### src/rtl/regfile_pkg.sv
// Shared constants for the register-file command sequencer: function-select codes,
// opcodes, register indices and the FSM state encoding.
package regfile_pkg;

  localparam logic [2:0] FUN_DEC   = 3'b000;
  localparam logic [2:0] FUN_INC   = 3'b001;
  localparam logic [2:0] FUN_LOAD  = 3'b010;
  localparam logic [2:0] FUN_CLEAR = 3'b011;

  localparam logic [2:0] OP_CLR    = 3'd0;
  localparam logic [2:0] OP_INC    = 3'd1;
  localparam logic [2:0] OP_DEC    = 3'd2;
  localparam logic [2:0] OP_MOV    = 3'd3;
  localparam logic [2:0] OP_SWAP   = 3'd4;
  localparam logic [2:0] OP_CLRALL = 3'd5;

  localparam logic [2:0] IDX_R1 = 3'd0;
  localparam logic [2:0] IDX_R2 = 3'd1;
  localparam logic [2:0] IDX_R3 = 3'd2;
  localparam logic [2:0] IDX_R4 = 3'd3;
  localparam logic [2:0] IDX_S1 = 3'd4;
  localparam logic [2:0] IDX_S2 = 3'd5;
  localparam logic [2:0] IDX_S3 = 3'd6;
  localparam logic [2:0] IDX_S4 = 3'd7;

  typedef enum logic [2:0] {
    ST_IDLE = 3'd0,
    ST_READ = 3'd1,
    ST_WR1  = 3'd2,
    ST_WR2  = 3'd3,
    ST_DONE = 3'd4
  } state_e;

  function automatic logic op_legal(input logic [2:0] op);
    return op <= OP_CLRALL;
  endfunction

  // MOV and SWAP need a read phase to capture operands before writing.
  function automatic logic op_reads(input logic [2:0] op);
    return (op == OP_MOV) || (op == OP_SWAP);
  endfunction

endpackage

### src/rtl/regfile_sel_decode.sv
// Maps a 3-bit register index plus enable onto one-hot R (0-3) and S (4-7) enables.
module regfile_sel_decode
  import regfile_pkg::*;
(
  input  logic [2:0] idx,
  input  logic       en,
  output logic [3:0] reg_sel,
  output logic [3:0] scr_sel
);

  always_comb begin
    reg_sel = '0;
    scr_sel = '0;
    if (en) begin
      if (idx >= IDX_S1) scr_sel[idx[1:0]] = 1'b1;
      else               reg_sel[idx[1:0]] = 1'b1;
    end
  end

endmodule

### src/rtl/regfile_sequencer.sv
// Command sequencer driving an external register file through FunSel/RegSel/ScrSel.
//   state | meaning
//   IDLE  | ready for a command
//   READ  | read operands (MOV/SWAP) into tmpA/tmpB
//   WR1   | first write: dst (or all registers for CLRALL)
//   WR2   | SWAP only: write tmpB into src
//   DONE  | one-cycle done pulse, err for illegal opcodes
module regfile_sequencer
  import regfile_pkg::*;
#(
  parameter int DATA_W = 32
) (
  input  logic              Clock,
  input  logic              rst,
  input  logic              cmd_valid,
  output logic              cmd_ready,
  input  logic [2:0]        cmd_op,
  input  logic [2:0]        cmd_dst,
  input  logic [2:0]        cmd_src,
  output logic              busy,
  output logic              done,
  output logic              err,
  output logic [2:0]        FunSel,
  output logic [3:0]        RegSel,
  output logic [3:0]        ScrSel,
  output logic [2:0]        OutASel,
  output logic [2:0]        OutBSel,
  output logic [DATA_W-1:0] I,
  input  logic [DATA_W-1:0] OutA,
  input  logic [DATA_W-1:0] OutB
);

  state_e              state_q, state_d;
  logic [2:0]          op_q, op_d;
  logic [2:0]          dst_q, dst_d;
  logic [2:0]          src_q, src_d;
  logic [DATA_W-1:0]   tmpa_q, tmpa_d;
  logic [DATA_W-1:0]   tmpb_q, tmpb_d;

  logic       dec_en;
  logic       all_en;
  logic [2:0] dec_idx;
  logic [3:0] dec_reg_sel;
  logic [3:0] dec_scr_sel;

  always_ff @(posedge Clock or posedge rst) begin
    if (rst) begin
      state_q <= ST_IDLE;
      op_q    <= '0;
      dst_q   <= '0;
      src_q   <= '0;
      tmpa_q  <= '0;
      tmpb_q  <= '0;
    end else begin
      state_q <= state_d;
      op_q    <= op_d;
      dst_q   <= dst_d;
      src_q   <= src_d;
      tmpa_q  <= tmpa_d;
      tmpb_q  <= tmpb_d;
    end
  end

  always_comb begin
    state_d = state_q;
    op_d    = op_q;
    dst_d   = dst_q;
    src_d   = src_q;
    tmpa_d  = tmpa_q;
    tmpb_d  = tmpb_q;
    case (state_q)
      ST_IDLE: begin
        if (cmd_valid) begin
          op_d  = cmd_op;
          dst_d = cmd_dst;
          src_d = cmd_src;
          if (!op_legal(cmd_op))     state_d = ST_DONE;
          else if (op_reads(cmd_op)) state_d = ST_READ;
          else                       state_d = ST_WR1;
        end
      end
      ST_READ: begin
        tmpa_d  = OutA;
        tmpb_d  = OutB;
        state_d = ST_WR1;
      end
      ST_WR1:  state_d = (op_q == OP_SWAP) ? ST_WR2 : ST_DONE;
      ST_WR2:  state_d = ST_DONE;
      ST_DONE: state_d = ST_IDLE;
      default: state_d = ST_IDLE;
    endcase
  end

  // Outputs depend only on registered state and latched command fields.
  always_comb begin
    cmd_ready = 1'b0;
    busy      = 1'b1;
    done      = 1'b0;
    err       = 1'b0;
    FunSel    = FUN_LOAD;
    OutASel   = '0;
    OutBSel   = '0;
    I         = '0;
    dec_en    = 1'b0;
    all_en    = 1'b0;
    dec_idx   = dst_q;
    case (state_q)
      ST_IDLE: begin
        cmd_ready = 1'b1;
        busy      = 1'b0;
      end
      ST_READ: begin
        OutASel = src_q;
        if (op_q == OP_SWAP) OutBSel = dst_q;
      end
      ST_WR1: begin
        dec_en = 1'b1;
        case (op_q)
          OP_CLR: FunSel = FUN_CLEAR;
          OP_INC: FunSel = FUN_INC;
          OP_DEC: FunSel = FUN_DEC;
          OP_MOV, OP_SWAP: begin
            FunSel = FUN_LOAD;
            I      = tmpa_q;
          end
          OP_CLRALL: begin
            dec_en = 1'b0;
            all_en = 1'b1;
            FunSel = FUN_CLEAR;
          end
          default: dec_en = 1'b0;
        endcase
      end
      ST_WR2: begin
        dec_en  = 1'b1;
        dec_idx = src_q;
        I       = tmpb_q;
      end
      ST_DONE: begin
        done = 1'b1;
        err  = !op_legal(op_q);
      end
      default: ;
    endcase
  end

  regfile_sel_decode u_sel_decode (
    .idx     (dec_idx),
    .en      (dec_en),
    .reg_sel (dec_reg_sel),
    .scr_sel (dec_scr_sel)
  );

  assign RegSel = all_en ? 4'hF : dec_reg_sel;
  assign ScrSel = all_en ? 4'hF : dec_scr_sel;

endmodule
### config.mk
export PLATFORM = ihp-sg13g2
export DESIGN_NAME = regfile_sequencer
export DESIGN_NICKNAME = d
export VERILOG_FILES = /design/src/rtl/regfile_pkg.sv /design/src/rtl/regfile_sel_decode.sv /design/src/rtl/regfile_sequencer.sv
export SDC_FILE = /design/constraint.sdc
export NUM_CORES = 1
export LEC_CHECK = 0
export BUFFER_PORTS_ARGS = -buffer_cell sg13g2_buf_2
export CAP_MARGIN = 10
export CORE_AREA = 17 17 176 179
export CTS_CLUSTER_SIZE = 8
export DETAILED_ROUTE_END_ITERATION = 7
export DIE_AREA = 0 0 193 196
export GPL_TIMING_DRIVEN = 1
export PLACE_DENSITY = 0.61
export SLEW_MARGIN = 0
export SYNTH_ARGS = -nofsm -noshare
export SYNTH_HDL_FRONTEND = slang
export SYNTH_HIERARCHICAL = 1
export SYNTH_SLANG_ARGS = --single-unit
export TNS_END_PERCENT = 20
### constraint.sdc
create_clock -name Clock -period 2.06 [get_ports Clock]
set_input_delay 0.412 -clock Clock [delete_from_list [all_inputs] [get_ports Clock]]
set_output_delay 0.412 -clock Clock [all_outputs]
set_load 0.01 [all_outputs]
# ---- Word level (Yosys, flattened, before mapping)
# Cells that the tools add are included.
dict set report classes {
  muxes 29
  order_cmp 5
  eq_ne 12
  reduce_logical 9
}
# op n
set op_table {}
lappend op_table {{$pmux 32 s2} 1}
lappend op_table {{$mux 32} 1}
lappend op_table {{$mux 4} 6}
lappend op_table {{$mux 3} 7}
lappend op_table {{$eq 3x2->1 const B} 5}
lappend op_table {{$eq 3x3->1 const B} 4}
lappend op_table {{$pmux 3 s4} 1}
lappend op_table {{$mux 1} 8}
lappend op_table {{$eq 3x1->1 const B} 2}
lappend op_table {{$le 3x3->1 const B} 2}
lappend op_table {{$logic_not 3->1} 2}
lappend op_table {{$pmux 2 s3} 1}
lappend op_table {{$reduce_or 5->1} 1}
lappend op_table {{$mux 2} 2}
lappend op_table {{$reduce_or 2->1} 2}
lappend op_table {{$ge 3x3->1 const B} 1}
lappend op_table {{$lt 2x3->1 const B} 1}
lappend op_table {{$demux 1 s2} 1}
lappend op_table {{$ge 2x1->1 const B} 1}
lappend op_table {{$ne 2x2->1 const B} 1}
lappend op_table {{$pmux 1 s2} 1}
lappend op_table {{$reduce_and 2->1} 1}
lappend op_table {{$logic_and 1x1->1} 1}
lappend op_table {{$logic_not 1->1} 1}
lappend op_table {{$logic_or 1x1->1} 1}
dict set report word_totals {
  regBits 76
  in_bits 76
}

# ---- Depth between registers and ports, before layout
# Gate-level depths: netlist of run 1.
dict set report depth {
  depth_word 9
  depth_mapped 8
  mapped_depth_nobuf 6
}

# ---- Hierarchy
# Netlist of run 1, hierarchy kept.
# module cells_per_inst area_per_inst_um2 instances
set modules_own_cells {}
lappend modules_own_cells {regfile_sequencer 335 7101.5 1}
lappend modules_own_cells {regfile_sel_decode 13 119.8 1}

# ---- Worst setup path before layout of run 1
# No wires, ideal clock.
dict set report synth_path {
  path_kind {reg-to-output}
  start {reg state_q[1]}
  end {out RegSel[0]}
  required_time_ns 1.648
  arrival_time_ns 0.947
  slack_ns 0.701
  stages_incl_launch_ff 9
  path_buffers 2
  cell_sequence {dfrbpq_1 buf_8 nor2b_2 buf_8 nand2_2 mux2_1 nand2b_2 nor3_2 nand2b_2}
}
# item line_no
set synth_rtl {}
lappend synth_rtl {{start, declared} regfile_sequencer.sv:33} ;# state_e state_q, state_d;
lappend synth_rtl {{start signal, assigned} regfile_sequencer.sv:55} ;# state_q <= state_d;
lappend synth_rtl {{$eq 3x2->1} regfile_sequencer.sv:107} ;# case (state_q)
lappend synth_rtl {{$mux 3} regfile_sequencer.sv:107}
lappend synth_rtl {{net dec_idx[2]} regfile_sequencer.sv:42} ;# logic [2:0] dec_idx;
lappend synth_rtl {{$ge 3x3->1} regfile_sel_decode.sv:15} ;# if (idx >= IDX_S1) scr_sel[idx[1:0]] = 1'b1;
lappend synth_rtl {{$mux 4} regfile_sel_decode.sv:15}
lappend synth_rtl {{$mux 4} regfile_sel_decode.sv:14} ;# if (en) begin
lappend synth_rtl {{net dec_reg_sel[0]} regfile_sequencer.sv:43} ;# logic [3:0] dec_reg_sel;
lappend synth_rtl {{$mux 4} regfile_sequencer.sv:154} ;# assign RegSel = all_en ? 4'hF : dec_reg_sel;
lappend synth_rtl {{end, declared} regfile_sequencer.sv:24} ;# output logic [3:0] RegSel,
# The timed path passes the listed nets, and every way through them passes these cells.

# ---- Worst setup path in the final report of run 1
dict set report layout_path {
  start {reg op_q[1]}
  end {out I[3]}
}
dict set report layout_between {
  elab_chain_cells 4
}
# item line_no
set layout_lines {}
lappend layout_lines {{start, declared} regfile_sequencer.sv:34} ;# logic [2:0] op_q, op_d;
lappend layout_lines {{start signal, assigned} regfile_sequencer.sv:56} ;# op_q <= op_d;
lappend layout_lines {{$eq 3x3->1 / $eq 3x2->1 (equally long branches)} regfile_sequencer.sv:118} ;# case (op_q)
lappend layout_lines {{$reduce_or 2->1 (*)} regfile_sequencer.sv:118}
lappend layout_lines {{$mux 32 (*)} regfile_sequencer.sv:118}
lappend layout_lines {{$pmux 32 s2 (*)} regfile_sequencer.sv:107}
lappend layout_lines {{end, declared} regfile_sequencer.sv:28} ;# output logic [DATA_W-1:0] I,
# Every way passes the cells marked *; elsewhere a longest branch is shown, timed or not.

==> flow_summary.ini, run 1 <==
[critical_path]
cp-start-kind = flop
r2r_end = tmpb_q[3]$_DFFE_PP0P_
cp.arrival_ps = 1440
cp.required_ps = 1650
startpoint = op_q[1]$_DFFE_PP0P_
reg2reg_depth = 6
r2r-start = state_q[0]$_DFFE_PP0P_
end_kind = output port
rrSetupSlack_ps = 570
cp_max_fo = 8
setup.worst_path.class = flop to output port

[min_path]
min-delay-path-class = primary input to flop
min_delay_path_depth = 2
holdCritStartpoint = OutB[6]
hold_end = tmpb_q[6]$_DFFE_PP0P_

[clock_network]
clock_latency_ps = 290
htree_num_levels = 4
clock_path_buffers = 2
root_buffer = buf_8
cts.sinks = 76
numCtsBuffers = 17
cts_tree = done
clk_pin_slew_ps = 30

[yosys]
avgSynthCellArea_um2 = 20.8
yosysWarningCount = 4
ys_seq_area_frac = 0.516
netlist_instances = 348
syn-num-nets = 424
ys_top_cells_by_area = dfrbpq_1 (52%), mux2_1 (19%), nand3_1 (8.2%), buf_8 (5.2%), o21ai_1 (4.4%)
ys_ff_latch = 76
yosysTopAreaCellShare = 0.516
synthFlopType = dfrbpq_1
synth_area_um2 = 7220
yosysUniqueCellTypes = 29
synth_top_area_cell = dfrbpq_1

[route]
wl_per_cell_um = 31.8
postRouteAntennaNets = 0
via_count = 3127
metal2_length_mm = 8.73
drtIter0Drc = 132
finalWirelength_mm = 16.6
metal3_length_mm = 7.79
wl_metal4_um = 82
drtPass1Iterations = 4
drc = 0
routed_via_density = 5.99

[place]
gp_congestion = 0.521
port_buffers = 127
hpwl_mm = 13.5
dp_slack_ps = 378

[layout]
utilization = 0.359
syn_to_final_growth_pct = 25.1
multi_input_area_um2 = 2920
n_antenna_cell = 0
fillers = 1612
drive_gt1_frac = 0.318
fin_nets = 596
regArea_um2 = 3720

[global_route]
overflow = 0
track_usage = 0.0584
grt_pass1_wl_mm = 24.8
grt_pass1_vias = 3498
antenna_found_initial = 0
grt_max_degree = 17

[pwr]
p_leak_nw = 1070
p_clk_frac = 0.252
combPwrFrac = 0.251
internal_power_mw = 4.99
seqPwrFrac = 0.498
swShare = 0.242
ir_drop_mv = 12.1
p_switching_mw = 1.59
cellPowerDensity_nw_per_um2 = 729

[floorplanning]
taps = 0
io_pins = 129
initial_core_util = 0.287
core_area_um2 = 25100
die_h_um = 196
rows = 42
die_w_um = 193
die_area_um2 = 37800

[timing]
maxSlewHeadroom = 0.901
setup_violations = 0
finalClockSkew_ps = 2.38
maxSlewViolCount = 0
max_freq_ghz = 0.540
finalHoldViolCount = 0
drv_fanout = 1
setup_tns_ps = 0
rsz0062_at_grt = false
fin_ws_ps = 207
period_minus_slack_ps = 1850
fin_crit_sh = 0.899
worst_pin_slew_ps = 247

[status]
violations = max-fanout violations
status = complete, but fails checks

[run]
maxCapViolCount = 0
## cell type report
type                       instances  share of cell area
sequential                        76               0.412
multi-input combinational        234               0.323
inverter                           5             0.00301
tie                                1            0.000804
clock buffer                      17              0.0830
timing repair buffer             185               0.175
clock inverter                     4             0.00241
## flip-flops by register name (all words and copies together) (netlist names)
signal	count
dst_q	3
op_q	3
src_q	3
state_q	3
tmpa_q	32
tmpb_q	32
## worst max-delay path by stage
stage | to | slack [ps] | depth (start not counted)
final | I[3] | 210 | 7
after global routing | I[8] | 90 | 6
after CTS | I[3] | 50 | 6
after detailed placement | I[3] | 380 | 6
after global placement | I[0] | 440 | 6
after floorplan | dst_q[0]$_DFFE_PP0P_ | 120 | 1
## placed cells by master (no fill, tap or decap), types with 2 or more instances in the layout
cell type    n
and2_1       6
and3_1       4
buf_1       52
buf_16      16
buf_2      133
dfrbpq_1    76
inv_1        9
mux2_1      77
nand2_1      2
nand2_2      3
nand2b_1     5
nand2b_2     9
nand3_1     65
nand4_1      4
nor2_1       8
nor2b_1      3
nor3_2       2
o21ai_1     35
or2_1        3
## metal layers
layer,global-route usage,share of wire,vias to the layer above
Metal3,0.101,0.47,24
Metal4,0,0.0049,0
Metal1,-,-,1641
Metal5,0,0,-
Metal2,0.136,0.53,1462
## critical path: stages (launching register included)
cell,delay [ps]
dfrbpq_1,260
inv_1,110
a22oi_1,110
buf_2,130
buf_2,140
buf_1,190
o21ai_1,110
buf_2,100
## power by group through the flow
| stage | clock network, mW | logic, mW | registers [mW] |
|---|---|---|---|
| detailed placement | 0 | 1.64 | 3.29 |
| finish | 1.66 | 1.65 | 3.28 |
| CTS | 1.69 | 1.64 | 3.28 |
| floorplan | 0 | 1.36 | 3.19 |
| global placement | 0 | 1.60 | 3.28 |
| global route | 1.75 | 1.82 | 3.34 |
## Yosys cell counts (6+ instances only)
library cell / n
mux2_1: 77
dfrbpq_1: 76
nand3_1: 65
o21ai_1: 35
buf_8: 16
nand2b_2: 9
nor2_1: 8
and2_1: 6
buf_4: 6
## stage by stage
stage	area [um^2]	hold slack, ps	total power [mW]	cells
5_1_grt	9030	284	6.90	522
2_1_floorplan	7220	299	4.55	348
3_3_place_gp	8230	309	4.89	497
3_5_place_dp	8230	311	4.93	497
4_1_cts	9000	286	6.62	518
6_report	9030	309	6.59	522
## repair_timing
action                     in CTS  in global routing
setup endpoints to repair       0                  8
resized for setup               0                  0
setup buffers                   0                  4
hold buffers                    0                  0
## cell families after synthesis
family          Yosys count  share of synthesized area
mux                      77                      0.193
simple gates            118                      0.160
compound gates           38                     0.0487
other cells               1                    0.00101
flops                    76                      0.516
xor+xnor                  1                    0.00201
buf+inv                  37                     0.0794
(Power assumes the default switching activity.)
==> inputs of run 2 (changes only) <==
--- a/config.mk
+++ b/config.mk
@@ -7,12 +7,16 @@
 export LEC_CHECK = 0
 export BUFFER_PORTS_ARGS = -buffer_cell sg13g2_buf_2
 export CAP_MARGIN = 10
+export CELL_PAD_IN_SITES_DETAIL_PLACEMENT = 0
+export CELL_PAD_IN_SITES_GLOBAL_PLACEMENT = 1
 export CORE_AREA = 17 17 176 179
+export CTS_CLUSTER_DIAMETER = 100
 export CTS_CLUSTER_SIZE = 8
 export DETAILED_ROUTE_END_ITERATION = 7
 export DIE_AREA = 0 0 193 196
 export GPL_TIMING_DRIVEN = 1
-export PLACE_DENSITY = 0.61
+export PLACE_DENSITY = 0.71
+export REMOVE_ABC_BUFFERS = 1
 export SLEW_MARGIN = 0
 export SYNTH_ARGS = -nofsm -noshare
 export SYNTH_HDL_FRONTEND = slang
==> run 2 against run 1 <==
Against the previous run:
- the run still ends with max-fanout violations unresolved
- cell count decreased by 0.38%
- core utilization about the same
- wire length decreased by 3.1%
- critical path depth decreased by 1
- clock-buffer cell count unchanged
- non-clock buffer count decreased by 2
- clock power about the same
- maximum frequency decreased by 1.0%
- sequential share of layout area about the same
==> flow_summary.ini, run 2 (synthesis results as in run 1) <==
[pwr]
internal_power_mw = 5.00
p_switching_mw = 1.57
p_leak_nw = 1070
total_power_mw = 6.57
seqPwrFrac = 0.499
ir_drop_mv = 4.51
cellPowerDensity_nw_per_um2 = 728
p_clk_frac = 0.252
swShare = 0.239
combPwrFrac = 0.249

[timing]
drv_fanout = 1
maxSlewViolCount = 0
fin_crit_sh = 0.909
finalHoldViolCount = 0
finalClockSkew_ps = 9.00
maxSlewHeadroom = 0.878
fin_ws_ps = 188
max_freq_ghz = 0.534
period_minus_slack_ps = 1870
setup_tns_ps = 0
rsz0062_at_grt = false
worst_pin_slew_ps = 305
fin_hold_ws_ps = 309
setup_violations = 0

[layout]
final_cells = 520
drive_gt1_frac = 0.312
regArea_um2 = 3720
final_cell_mix = buf_2 (128), mux2_1 (77), dfrbpq_1 (76)
final_common_cell = buf_2
syn_to_final_growth_pct = 24.9
fillers = 1624
reg.largest.list = tmpa_q x32, tmpb_q x32
multi_input_area_um2 = 2920
utilization = 0.359
final_design_area_no_fill_um2 = 9020
fin_nets = 594
n_antenna_cell = 0

[critical_path]
cp-start-kind = flop
cp.arrival_ps = 1460
cp_max_fo = 8
setup.worst_path.class = flop to output port
path_cells = inv_1, a22oi_1, buf_1, buf_1, o21ai_1, buf_2
slowest_stage = dfrbpq_1
cp.required_ps = 1650
crit_top_cell = buf_1
end_kind = output port
critPathMaxStageDelay_ps = 270

[route]
finalWirelength_mm = 16.1
drtIter0Drc = 142
wl_per_cell_um = 30.9
postRouteAntennaNets = 0
metal2_length_mm = 8.71
drtPass1Iterations = 4
drc = 0
routed_via_density = 5.88
wl_metal4_um = 115
via_count = 3055
metal3_length_mm = 7.26

[place]
gp_congestion = 0.543
place_area_um2 = 8250
place_inst = 499
dp_slack_ps = 432
hpwl_mm = 12.9
port_buffers = 127

[clock_network]
cts.sinks = 76
clock_path_buffers = 2
cts_tree = done
clock_latency_ps = 300
numCtsBuffers = 17
htree_num_levels = 4
hold_buffers = 0
root_buffer = buf_8
cts_setup_buffers = 0
clk_pin_slew_ps = 30

[floorplanning]
io_pins = 129
die_area_um2 = 37800
initial_core_util = 0.287
die_h_um = 196
taps = 0
core_area_um2 = 25100
rows = 42
die_w_um = 193

[global_route]
overflow = 0
grt_pass1_wl_mm = 24.0
track_usage = 0.0568
grt_max_degree = 17
antenna_found_initial = 0
grt_pass1_vias = 3420

[status]
violations = max-fanout violations
status = complete, but fails checks

[run]
maxCapViolCount = 0

[min_path]
min-delay-path-class = primary input to flop
==> run 2: path summary, 6_finish.rpt <==
kind                                        start                      to  slack [ps]  depth (start not counted)
setup / recovery              op_q[1]$_DFFE_PP0P_                   I[25]         190                          6
hold / removal                            OutB[6]   tmpb_q[6]$_DFFE_PP0P_         310                          2
setup reg to reg           state_q[0]$_DFFE_PP0P_  tmpb_q[24]$_DFFE_PP0P_         490                          6
hold reg to reg            tmpb_q[14]$_DFFE_PP0P_  tmpb_q[14]$_DFFE_PP0P_         320                          1
max in group asynchronous                     rst  tmpb_q[26]$_DFFE_PP0P_        1030                          4
min in group asynchronous                     rst  tmpa_q[23]$_DFFE_PP0P_         470                          2
==> run 2: timing repair <==
action / CTS / global route
endpoints found under the hold margin: 0 / 0
setup endpoints to repair: 0 / 7
gates resized for setup: 0 / 1
==> run 2: metal layers <==
layer   GRT usage  share of wire
Metal5          0              0
Metal4   0.000802         0.0071
Metal3     0.0948           0.45
Metal2      0.135           0.54
==> run 2: area by class of cell <==
class,count,area share
Multi-Input combinational cell,234,0.323
Timing Repair Buffer,183,0.175
Clock inverter,4,0.00241
Sequential cell,76,0.413
Tie cell,1,0.000804
Clock buffer,17,0.0830
Inverter,5,0.00302
==> run 2: worst max-delay path, delay by kind of cell (launching register included) <==
kind	cells	cell delay (ps)
buffers and inverters	4	620
DFF	1	270
AOI/OAI and AO/OA	2	270
==> run 2: power groups by stage <==
stage                     Sequential (mW)  Clock (mW)  Combinational [mW]
after detailed placement             3.30           0                1.64
after global routing                 3.34        1.75                1.81
after global placement               3.29           0                1.62
after CTS                            3.28        1.68                1.66
after floorplan                      3.24           0                1.07
final                                3.28        1.66                1.64
